===== config.mk =====
export PLATFORM = asap7
export DESIGN_NAME = sata_read_unpacker
export DESIGN_NICKNAME = d
export VERILOG_FILES = /design/src/rtl/sata_pkg.sv /design/src/rtl/sata_unpack_skid.sv /design/src/rtl/sata_read_unpacker.sv
export SDC_FILE = /design/constraint.sdc
export NUM_CORES = 1
export LEC_CHECK = 0
export BUFFER_PORTS_ARGS = -buffer_cell BUFx2_ASAP7_75t_R
export CAP_MARGIN = 5
export CORE_MARGIN = 1
export CORE_UTILIZATION = 25
export CORNER = WC
export DETAILED_ROUTE_END_ITERATION = 6
export HOLD_SLACK_MARGIN = 5.0
export PLACE_DENSITY = 0.55
export SYNTH_ARGS = -nofsm -noshare
export SYNTH_HDL_FRONTEND = slang
export SYNTH_HIERARCHICAL = 1
export SYNTH_MINIMUM_KEEP_SIZE = 0
export SYNTH_SLANG_ARGS = --single-unit
export TNS_END_PERCENT = 50

===== constraint.sdc =====
# times in ps, capacitances in fF
create_clock -name clk -period 555 [get_ports clk]
set_clock_uncertainty 5 [all_clocks]
set_input_delay 83.25 -clock clk [delete_from_list [all_inputs] [get_ports clk]]
set_output_delay 83.25 -clock clk [all_outputs]
set_load 5 [all_outputs]

===== src/rtl/sata_pkg.sv =====
// Shared SATA disk-block constants and the read-side unpacker state type.
package sata_pkg;

    localparam int SATA_SAMPLE_WORDS = 565;
    localparam int SATA_BLOCK_WORDS  = 1024;

    typedef enum logic [1:0] {
        IDLE = 2'd0,
        DATA = 2'd1,
        PAD  = 2'd2
    } unpack_state_t;

endpackage


===== src/rtl/sata_unpack_skid.sv =====
// Two-entry valid/ready buffer carrying {data, sof, eof}; the head entry
// drives the outputs directly so they stay put while the consumer stalls.
module sata_unpack_skid (
    input  logic        clk,
    input  logic        reset_n,
    input  logic        i_flush,
    input  logic        i_valid,
    input  logic [33:0] i_payload,
    output logic        o_valid,
    output logic [33:0] o_payload,
    input  logic        i_ready,
    output logic [1:0]  o_count
);

    logic [33:0] r_head;
    logic [33:0] r_tail;
    logic [1:0]  r_count;
    logic        w_pop;

    assign w_pop = (r_count != 2'd0) && i_ready;

    // Head/tail storage; the upstream credit check guarantees no push when full.
    always_ff @(posedge clk) begin
        if (!reset_n) begin
            r_head  <= '0;
            r_tail  <= '0;
            r_count <= 2'd0;
        end else if (i_flush) begin
            r_count <= 2'd0;
        end else begin
            case (r_count)
                2'd0: begin
                    if (i_valid) begin
                        r_head  <= i_payload;
                        r_count <= 2'd1;
                    end
                end
                2'd1: begin
                    if (i_valid && w_pop) begin
                        r_head <= i_payload;
                    end else if (i_valid) begin
                        r_tail  <= i_payload;
                        r_count <= 2'd2;
                    end else if (w_pop) begin
                        r_count <= 2'd0;
                    end
                end
                default: begin
                    if (w_pop) begin
                        r_head  <= r_tail;
                        r_count <= 2'd1;
                    end
                end
            endcase
        end
    end

    assign o_valid   = (r_count != 2'd0);
    assign o_payload = r_head;
    assign o_count   = r_count;

endmodule


===== src/rtl/sata_read_unpacker.sv =====
// Strips the zero pad from each SATA read block, tags sample start/end,
// counts delivered samples and flags any non-zero pad word.
module sata_read_unpacker
    import sata_pkg::*;
#(
    parameter int SAMPLE_WORDS = SATA_SAMPLE_WORDS,
    parameter int BLOCK_WORDS  = SATA_BLOCK_WORDS
) (
    input  logic        clk,
    input  logic        reset_n,
    input  logic        enable,
    input  logic        fifo_empty,
    input  logic [31:0] fifo_dout,
    output logic        fifo_rd_en,
    output logic [31:0] out_data,
    output logic        out_valid,
    input  logic        out_ready,
    output logic        out_sof,
    output logic        out_eof,
    output logic [31:0] sample_count,
    output logic        pad_error
);

    localparam int POS_W = $clog2(BLOCK_WORDS);
    localparam logic [POS_W-1:0] SAMPLE_LIM = POS_W'(SAMPLE_WORDS);
    localparam logic [POS_W-1:0] LAST_DATA  = POS_W'(SAMPLE_WORDS - 1);
    localparam logic [POS_W-1:0] LAST_POS   = POS_W'(BLOCK_WORDS - 1);

    unpack_state_t    r_state;
    logic [POS_W-1:0] r_pos;
    logic             r_inflight;
    logic             r_tag_data;
    logic             r_tag_sof;
    logic             r_tag_eof;
    logic [31:0]      r_sample_count;
    logic             r_pad_error;

    logic [1:0]       w_skid_count;
    logic             w_skid_valid;
    logic [33:0]      w_skid_payload;
    logic             w_accept;
    logic [2:0]       w_credit_sum;
    logic             w_credit_ok;
    logic             w_rd_en;
    logic             w_push;
    logic             w_pad_bad;

    // A pop is only allowed when the word it returns is guaranteed a skid slot.
    assign w_accept     = w_skid_valid && out_ready;
    assign w_credit_sum = {1'b0, w_skid_count} + {2'b00, r_inflight} - {2'b00, w_accept};
    assign w_credit_ok  = (r_state == PAD) || (w_credit_sum < 3'd2);
    assign w_rd_en      = (r_state != IDLE) && enable && !fifo_empty && w_credit_ok;

    // Returned words are routed by the tag captured when they were popped.
    assign w_push    = r_inflight && r_tag_data && enable;
    assign w_pad_bad = r_inflight && !r_tag_data && enable && (fifo_dout != 32'd0);

    // Block-position FSM; pos counts issued pops so the tag lines up with FIFO latency.
    always_ff @(posedge clk) begin
        if (!reset_n) begin
            r_state    <= IDLE;
            r_pos      <= '0;
            r_inflight <= 1'b0;
            r_tag_data <= 1'b0;
            r_tag_sof  <= 1'b0;
            r_tag_eof  <= 1'b0;
        end else if (!enable) begin
            r_state    <= IDLE;
            r_pos      <= '0;
            r_inflight <= 1'b0;
        end else begin
            r_inflight <= w_rd_en;
            r_tag_data <= (r_pos < SAMPLE_LIM);
            r_tag_sof  <= (r_pos == '0);
            r_tag_eof  <= (r_pos == LAST_DATA);
            case (r_state)
                IDLE: begin
                    r_state <= DATA;
                    r_pos   <= '0;
                end
                default: begin
                    if (w_rd_en) begin
                        if (r_pos == LAST_POS) begin
                            r_pos   <= '0;
                            r_state <= DATA;
                        end else begin
                            r_pos <= r_pos + 1'b1;
                            if (r_pos == LAST_DATA) begin
                                r_state <= PAD;
                            end
                        end
                    end
                end
            endcase
        end
    end

    // Sample counter and sticky pad checker, both restarted on each enable rise.
    always_ff @(posedge clk) begin
        if (!reset_n) begin
            r_sample_count <= 32'd0;
            r_pad_error    <= 1'b0;
        end else if ((r_state == IDLE) && enable) begin
            r_sample_count <= 32'd0;
            r_pad_error    <= 1'b0;
        end else begin
            if (w_accept && w_skid_payload[0]) begin
                r_sample_count <= r_sample_count + 32'd1;
            end
            if (w_pad_bad) begin
                r_pad_error <= 1'b1;
            end
        end
    end

    sata_unpack_skid u_skid (
        .clk       (clk),
        .reset_n   (reset_n),
        .i_flush   (!enable),
        .i_valid   (w_push),
        .i_payload ({fifo_dout, r_tag_sof, r_tag_eof}),
        .o_valid   (w_skid_valid),
        .o_payload (w_skid_payload),
        .i_ready   (out_ready),
        .o_count   (w_skid_count)
    );

    assign fifo_rd_en   = w_rd_en;
    assign out_valid    = w_skid_valid;
    assign out_data     = w_skid_payload[33:2];
    assign out_sof      = w_skid_payload[1];
    assign out_eof      = w_skid_payload[0];
    assign sample_count = r_sample_count;
    assign pad_error    = r_pad_error;

endmodule


==> results of run 1 <==
## sequential cells by signal, summed over array words and instances (netlist names)
| signal | count |
|---|---|
| pad_error | 1 |
| r_tag_sof | 1 |
| u_skid/r_tail | 34 |
| u_skid/o_payload | 34 |
| r_tag_data | 1 |
| u_skid/o_count | 2 |
| r_pos | 10 |
| r_inflight | 1 |
| r_state | 2 |
| r_tag_eof | 1 |
| sample_count | 32 |
## per-layer routing
metal,global-route usage (%),share of wire [%],vias to the layer above
M7,0,0,-
M6,0,0,0
M5,2.14,4.4,0
M4,2.03,6.6,72
M3,8.17,42,229
M2,12.5,47,3155
M1,-,-,2423
## final timing paths
path,startpoint,endpoint,slack (ps),depth (start not counted)
worst max-delay path,u_skid/o_count[0]$_SDFFE_PP0P_,fifo_rd_en,22,7
worst min-delay path,enable,r_state[0]$_SDFFE_PN0P_,23,3
worst max register to register,u_skid/o_count[0]$_SDFFE_PP0P_,sample_count[11]$_SDFFE_PP0P_,42,8
worst min register to register,pad_error$_SDFFE_PP0P_,pad_error$_SDFFE_PP0P_,96,2
## critical path: stages, from the launching register on
cell and delay [ps]:
DFFHQNx1 98, NAND2x2 32, NAND2x2 19, OR4x1 59, AND2x2 35, AOI21x1 25
INVx2 20, BUFx6f 32
## Yosys cell counts, types with 11 or more instances
cell and instances:
DFFHQNx1 119, INVx1 85, NAND2x1 84, OA211x2 76
BUFx2 49, OA21x2 43, NOR2x1 37, BUFx6f 24
AND3x1 22, AND2x2 21, OR3x1 19, OR4x1 19
OAI21x1 13, OR2x2 13, OR5x1 11
## cells by family after synthesis
| logic type | synth area share, % |
|---|---|
| and+or+nand+nor | 24.9 |
| AOI/OAI and AO/OA | 18.6 |
| buffers and inverters | 13.2 |
| xor gates and xnor gates | 3.46 |
| DFF | 39.8 |
## area by class of cell
class / count / area, µm²
clock inverters: 4 / 0.321
fillers: 1604 / 241
inverters: 87 / 3.86
multi-input cells: 397 / 41.0
repair buffers: 159 / 12.0
well taps: 136 / 3.97
flip-flops and latches: 119 / 34.7
clock buffers: 26 / 5.00
## stage by stage
step | instance area (µm²) | std cells | setup slack, ps | total power, mW
finish | 101 | 928 | 21.9 | 0.449
global route | 101 | 928 | 0.225 | 0.462
detailed placement | 92.5 | 859 | 48.8 | 0.222
CTS | 98.7 | 901 | 4.58 | 0.451
floorplan | 87.2 | 683 | 33.9 | 0.216
global placement | 92.5 | 859 | 55.1 | 0.222
## power groups by stage
stage / Clock [mW] / Sequential [mW] / Combinational (mW)
floorplan: 0 / 0.208 / 0.00769
global placement: 0 / 0.208 / 0.0135
detailed placement: 0 / 0.208 / 0.0135
CTS: 0.235 / 0.201 / 0.0145
global route: 0.243 / 0.201 / 0.0179
finish: 0.231 / 0.202 / 0.0167
## timing repair
action,in CTS,in global routing
setup buffers,4,2
endpoints found under the setup margin,1,1
pin swaps,1,2
gates resized for setup,3,3
endpoints found under the hold margin,8,25
hold buffers,8,25
==> impl_metrics.ini, run 1 <==
[route]
vias_per_cell = 6.34
drt-initial-drc-count = 125
wirelength_um = 1740
wl_m3_um = 724
wl_m4_um = 115
wl_per_cell_um = 1.87
vias = 5879
postRouteAntennaNets = 0
wl_m2_um = 819
first_pass_iters = 3
drc = 0

[finish]
area_delta_synth_final_pct = 15.7
final_util_pct = 29.5
drive_above_1_share_pct = 45.2
final_cell_mix = BUFx2 (153), DFFHQNx1 (119), INVx1 (84)
final_common_cell = BUFx2
final_nets = 818
n_antenna_cell = 0

[timing]
finalHoldViolations = 0
worstMarginPinSlew_ps = 208
slew_headroom_pct = 35.1
min_period_ps = 533
fmax_ghz = 1.88
post-route-period-util_pct = 96.1
drv_slew = 0
setup_violations = 0
tns_ps = 0
rsz0062_at_grt = no
hold_ws_ps = 22.9

[power_and_ir_drop]
combPwrFrac_pct = 3.7
power_density_nw_per_um2 = 4460
intPower_mw = 0.355
pwr-share-clk_pct = 51.4
p_sw_share_pct = 20.6
leakagePower_nw = 1490
p_seq_share_pct = 44.9
peakVddDrop_mv = 1.72
p_switching_mw = 0.0926

[worst_setup_path]
endpoint_kind = primary output
start_kind = flip-flop
crit_path_max_fanout = 3
required_ps = 467
crit_arrival_ps = 445
criticalPathCategory = reg2out

[floorplan]
core_um2 = 342
fp-row-count = 68
pin_count = 106
die_area_um2 = 427
die_w_um = 20.7
die_y_um = 20.7
start_util_pct = 25.5

[cts]
clock_path_buffers = 2
cts_buffers = 17
clk_pin_slew_ps = 22
cts.sinks = 119
cts_tree = done
cts_max_level = 4
cts_root_buffer = BUFx4
clk_latency_ps = 123

[synth]
synth_top_area_share_pct = 39.8
synth_fp_nets = 720
synth.largest_area_cell = DFFHQNx1
seq_area_frac_synth_pct = 39.8
synth.avg_cell_area_um2 = 0.128
synthArstFlopShare_pct = 0
syn-cell-area_um2 = 87.2
yosys_warnings = 33
synth_area_leaders = DFFHQNx1 (40%), OA211x2 (10%), NAND2x1 (8.4%), OA21x2 (5.0%), INVx1 (4.3%)
synth_ff_type = DFFHQNx1
synthDistinctLibCells = 29
synth_seq_cells = 119
synth_cells = 683

[worst_hold_path]
hold_class = in2reg

[placed_design]
gp_congestion = 0.517
portBuffers = 105
dp_hpwl_um = 1190

[grt]
grt-ovfl-total = 0
grt_start_max_net_pins = 75
grt_pass1_vias = 5424
grt.total_usage_pct = 5.01
grt_pass1_wl_um = 2750

[flow_run]
cap_violations = 0

[run_status]
status = complete, no violations
(Power assumes the default switching activity.)
==> inputs of run 2 (changes only) <==
--- a/config.mk
+++ b/config.mk
@@ -5,6 +5,7 @@
 export SDC_FILE = /design/constraint.sdc
 export NUM_CORES = 1
 export LEC_CHECK = 0
+export ABC_CLOCK_PERIOD_IN_PS = 555
 export BUFFER_PORTS_ARGS = -buffer_cell BUFx2_ASAP7_75t_R
 export CAP_MARGIN = 5
 export CORE_MARGIN = 1
@@ -12,6 +13,7 @@
 export CORNER = WC
 export DETAILED_ROUTE_END_ITERATION = 6
 export HOLD_SLACK_MARGIN = 5.0
+export MAX_ROUTING_LAYER = M5
 export PLACE_DENSITY = 0.55
 export SYNTH_ARGS = -nofsm -noshare
 export SYNTH_HDL_FRONTEND = slang
==> constraint.sdc (replaced) <==
# times in ps, capacitances in fF
create_clock -name clk -period 555 [get_ports clk]
set_clock_uncertainty 5 [all_clocks]
set_input_delay 111 -clock clk [delete_from_list [all_inputs] [get_ports clk]]
set_output_delay 111 -clock clk [all_outputs]
set_load 5 [all_outputs]
==> impl_metrics.ini, run 2 (same netlist as run 1, synthesis figures left out) <==
[floorplan]
fp-row-count = 68
start_util_pct = 25.5
pin_count = 106
core_um2 = 342
die_w_um = 20.7
die_area_um2 = 427
die_y_um = 20.7

[finish]
n_antenna_cell = 0
nFillCells = 1577
final_cell_mix = BUFx2 (124), DFFHQNx1 (119), INVx1 (84)
area_delta_synth_final_pct = 14.6
fin_cells = 906
regArea_um2 = 34.7
stdcell_area_um2 = 99.9
final_util_pct = 29.2
multi_input_area_um2 = 41.0
drive_above_1_share_pct = 43.6
final_nets = 794
final_common_cell = BUFx2

[worst_hold_path]
hold_class = in2reg
hp-start = out_ready

[power_and_ir_drop]
peakVddDrop_mv = 2.37
pwr-share-clk_pct = 52.4
p_seq_share_pct = 44.6
combPwrFrac_pct = 3.0
power_density_nw_per_um2 = 4520
intPower_mw = 0.342
p_switching_mw = 0.108
leakagePower_nw = 1490
p_sw_share_pct = 23.9

[placed_design]
place_area_um2 = 93.1
dp_hpwl_um = 1200
portBuffers = 105
gp_congestion = 0.555
place_inst = 865

[worst_setup_path]
path_cells = NAND2x2, NAND2x2, OR4x1, AND2x2, AOI21x1, INVx2, BUFx6f
criticalPathCategory = reg2out
cp-startpoint = u_skid/o_count[0]$_SDFFE_PP0P_
r2r-start = u_skid/o_count[0]$_SDFFE_PP0P_
crit_family = simple AND/OR/NAND/NOR gates
required_ps = 439
crit_arrival_ps = 455
crit_path_max_fanout = 4
cp_num_buf_inv = 2
cpPeakStageDelay_ps = 103
endpoint_kind = primary output
start_kind = flip-flop
path_common_cell = NAND2x2
slowest_stage = DFFHQNx1

[grt]
grt-ovfl-total = 0
grt.total_usage_pct = 6.56
grt_pass1_vias = 5507
grt_start_max_net_pins = 69
grt_pass1_wl_um = 2740

[cts]
clk_latency_ps = 128
cts_max_level = 4
clk_pin_slew_ps = 24
cts.sinks = 119
cts_tree = done
clock_path_buffers = 2
cts_buffers = 17
cts_root_buffer = BUFx4

[timing]
hold_ws_ps = 29.9
layout_setup_ws_ps = -16.0
worstMarginPinSlew_ps = 277
setup_violations = 2
finalHoldViolations = 0
drv_slew = 0
fmax_ghz = 1.75
post-route-period-util_pct = 103
slew_headroom_pct = 13.5
tns_ps = -20.4
rsz0062_at_grt = yes
min_period_ps = 571

[flow_run]
cap_violations = 0

[route]
drt-initial-drc-count = 103
wl_per_cell_um = 1.89
first_pass_iters = 4
drc = 0
wirelength_um = 1710
vias = 5757
postRouteAntennaNets = 0
vias_per_cell = 6.35

[run_status]
violations = setup timing
status = finished with violations
[run 2: cell type report]
type	count	share of cell area, %
Timing Repair Buffer	135	10.5
Tap cell	136	3.97
Clock inverter	12	1.71
Sequential cell	119	34.7
Clock buffer	20	4.22
Multi-Input combinational cell	397	41.0
Inverter	87	3.87
[run 2: metrics by stage]
step	worst slack, ps	total power [mW]
global route	-40.6	0.464
global placement	41.0	0.221
finish	-16.0	0.451
floorplan	33.9	0.216
detailed placement	32.8	0.222
CTS	-21.7	0.456
[run 2: worst register-to-register path, delay by kind of cell (launching register included)]
kind | cells | stage delay [ps]
DFF | 1 | 103
xor gates and xnor gates | 1 | 24
and+or+nand+nor | 6 | 339
buffers and inverters | 2 | 66
[run 2: power by group through the flow]
stage          Combinational (mW)  Sequential [mW]  Clock (mW)
3_5_place_dp               0.0134            0.208           0
5_1_grt                    0.0144            0.201       0.249
3_3_place_gp               0.0134            0.208           0
6_report                   0.0135            0.201       0.237
4_1_cts                    0.0137            0.201       0.241
2_1_floorplan             0.00769            0.208           0
[run 2: final timing paths]
kind,endpoint,slack [ps],cells past startpoint
worst min-delay path,u_skid/o_count[1]$_SDFFE_PP0P_,30,3
worst max-delay path,fifo_rd_en,-16,7
worst min register to register,pad_error$_SDFFE_PP0P_,98,2
worst max register to register,sample_count[31]$_SDFFE_PP0P_,-4,9
[run 2: timing repair]
item,in CTS,in global routing
gates cloned,0,0
endpoints found under the setup margin,1,2
hold buffers,0,0
resized for setup,6,0
setup buffers,6,3
pin swaps,4,3
[run 2: per-layer routing]
metal,GRT usage [%],wire length [µm],up-vias
M3,8.84,743,212
M4,1.82,105,80
M6,-,0,0
M7,-,0,-
M5,2.43,82,0
M1,-,-,2379
M2,11.8,777,3086
==> inputs of run 3 (changes only) <==
--- a/config.mk
+++ b/config.mk
@@ -11,10 +11,13 @@
 export CORE_MARGIN = 1
 export CORE_UTILIZATION = 25
 export CORNER = WC
+export CTS_CLUSTER_DIAMETER = 30
 export DETAILED_ROUTE_END_ITERATION = 6
 export HOLD_SLACK_MARGIN = 5.0
 export MAX_ROUTING_LAYER = M5
 export PLACE_DENSITY = 0.55
+export REMOVE_ABC_BUFFERS = 1
+export SKIP_LAST_GASP = 1
 export SYNTH_ARGS = -nofsm -noshare
 export SYNTH_HDL_FRONTEND = slang
 export SYNTH_HIERARCHICAL = 1
==> impl_metrics.ini, run 3 (same netlist as run 1, synthesis figures left out) <==
[run_status]
status = finished with violations
violations = setup timing

[finish]
drive_above_1_share_pct = 43.3
final_common_cell = BUFx2
stdcell_area_um2 = 99.9
final_util_pct = 29.2
n_antenna_cell = 0
final_cell_mix = BUFx2 (121), DFFHQNx1 (119), INVx1 (84)
area_delta_synth_final_pct = 14.7
final_nets = 789

[grt]
grt_start_max_net_pins = 71
grt.total_usage_pct = 6.47
grt-ovfl-total = 0
grt_pass1_wl_um = 2720
grt_pass1_vias = 5395

[power_and_ir_drop]
p_switching_mw = 0.0947
pwr-share-clk_pct = 55.9
combPwrFrac_pct = 2.8
peakVddDrop_mv = 1.98
leakagePower_nw = 1500
power_density_nw_per_um2 = 4880
p_sw_share_pct = 19.4
p_seq_share_pct = 41.3
intPower_mw = 0.392

[worst_setup_path]
start_kind = flip-flop
crit_arrival_ps = 446
cp-startpoint = u_skid/o_count[0]$_SDFFE_PP0P_
cp_num_buf_inv = 2
path_cells = NAND2x2, NAND2x2, OR4x1, AND2x2, AOI21x1, INVx2, BUFx6f
cpPeakStageDelay_ps = 99
criticalPathCategory = reg2out
path_common_cell = NAND2x2
required_ps = 439
r2r-start = u_skid/o_count[0]$_SDFFE_PP0P_
endpoint_kind = primary output
slowest_stage = DFFHQNx1
crit_family = simple AND/OR/NAND/NOR gates
crit_path_max_fanout = 3

[floorplan]
die_w_um = 20.7
pin_count = 106
die_area_um2 = 427
start_util_pct = 25.5
core_um2 = 342
die_y_um = 20.7
fp-row-count = 68

[timing]
fmax_ghz = 1.78
hold_ws_ps = 29.5
post-route-period-util_pct = 101
worstMarginPinSlew_ps = 261
slew_headroom_pct = 18.3
min_period_ps = 562
rsz0062_at_grt = yes
layout_setup_ws_ps = -6.82
drv_slew = 0
setup_violations = 2
finalHoldViolations = 0

[route]
wl_m3_um = 814
wirelength_um = 1720
wl_m4_um = 93
wl_m2_um = 730
first_pass_iters = 2
drt-initial-drc-count = 79
vias = 5752
postRouteAntennaNets = 0
vias_per_cell = 6.38
drc = 0
top_layer = M5
wl_per_cell_um = 1.91

[worst_hold_path]
hp-start = reset_n
hold_class = in2reg

[placed_design]
gp_congestion = 0.575
dp_hpwl_um = 1220
place_area_um2 = 92.8
portBuffers = 105

[cts]
clock_path_buffers = 2
clk_latency_ps = 124
cts_tree = done
cts.sinks = 119
clk_pin_slew_ps = 22
cts_buffers = 17
cts_root_buffer = BUFx4
cts_max_level = 4

[flow_run]
cap_violations = 0
## run 3: metal layers
metal / GRT usage (%) / up-vias
M7: - / -
M6: - / 0
M5: 2.22 / 0
M4: 1.69 / 89
M3: 9.30 / 205
M2: 11.2 / 3092
M1: - / 2366
## run 3: power groups by stage
stage	Clock (mW)	Combinational [mW]	Sequential [mW]
floorplan	0	0.00471	0.208
global placement	0	0.0137	0.208
detailed placement	0	0.0137	0.208
CTS	0.277	0.0139	0.201
global route	0.285	0.0146	0.201
finish	0.273	0.0136	0.201
## run 3: timing repair
action | in CTS | in global routing
endpoints found under the setup margin | 1 | 1
resized for setup | 7 | 0
setup buffers | 3 | 3
hold buffers | 0 | 0
gates cloned | 0 | 0
pin swaps | 4 | 3
## run 3: cell type report
type	count	area, µm²
clock buffer	27	6.12
clock inverter	5	0.394
fill	1568	242
inverter	87	3.88
multi-input combinational	397	41.0
sequential	119	34.7
tap	136	3.97
timing repair buffer	130	9.89
## run 3: path summary, 6_finish.rpt
kind,to,slack (ps),depth (start not counted)
worst max-delay path,fifo_rd_en,-7,7
worst min-delay path,r_inflight$_SDFF_PN0_,30,2
worst max register to register,sample_count[31]$_SDFFE_PP0P_,-2,9
worst min register to register,sample_count[30]$_SDFFE_PP0P_,98,2
## run 3: metrics by stage
step	TNS, ps	power, mW	setup slack [ps]	cells
after CTS	-20.3	0.493	-20.3	898
after detailed placement	0	0.222	33.8	863
after floorplan	-20930	0.213	-360	603
after global placement	0	0.222	37.5	863
after global routing	-56.4	0.501	-29.5	901
final	-8.63	0.488	-6.82	901
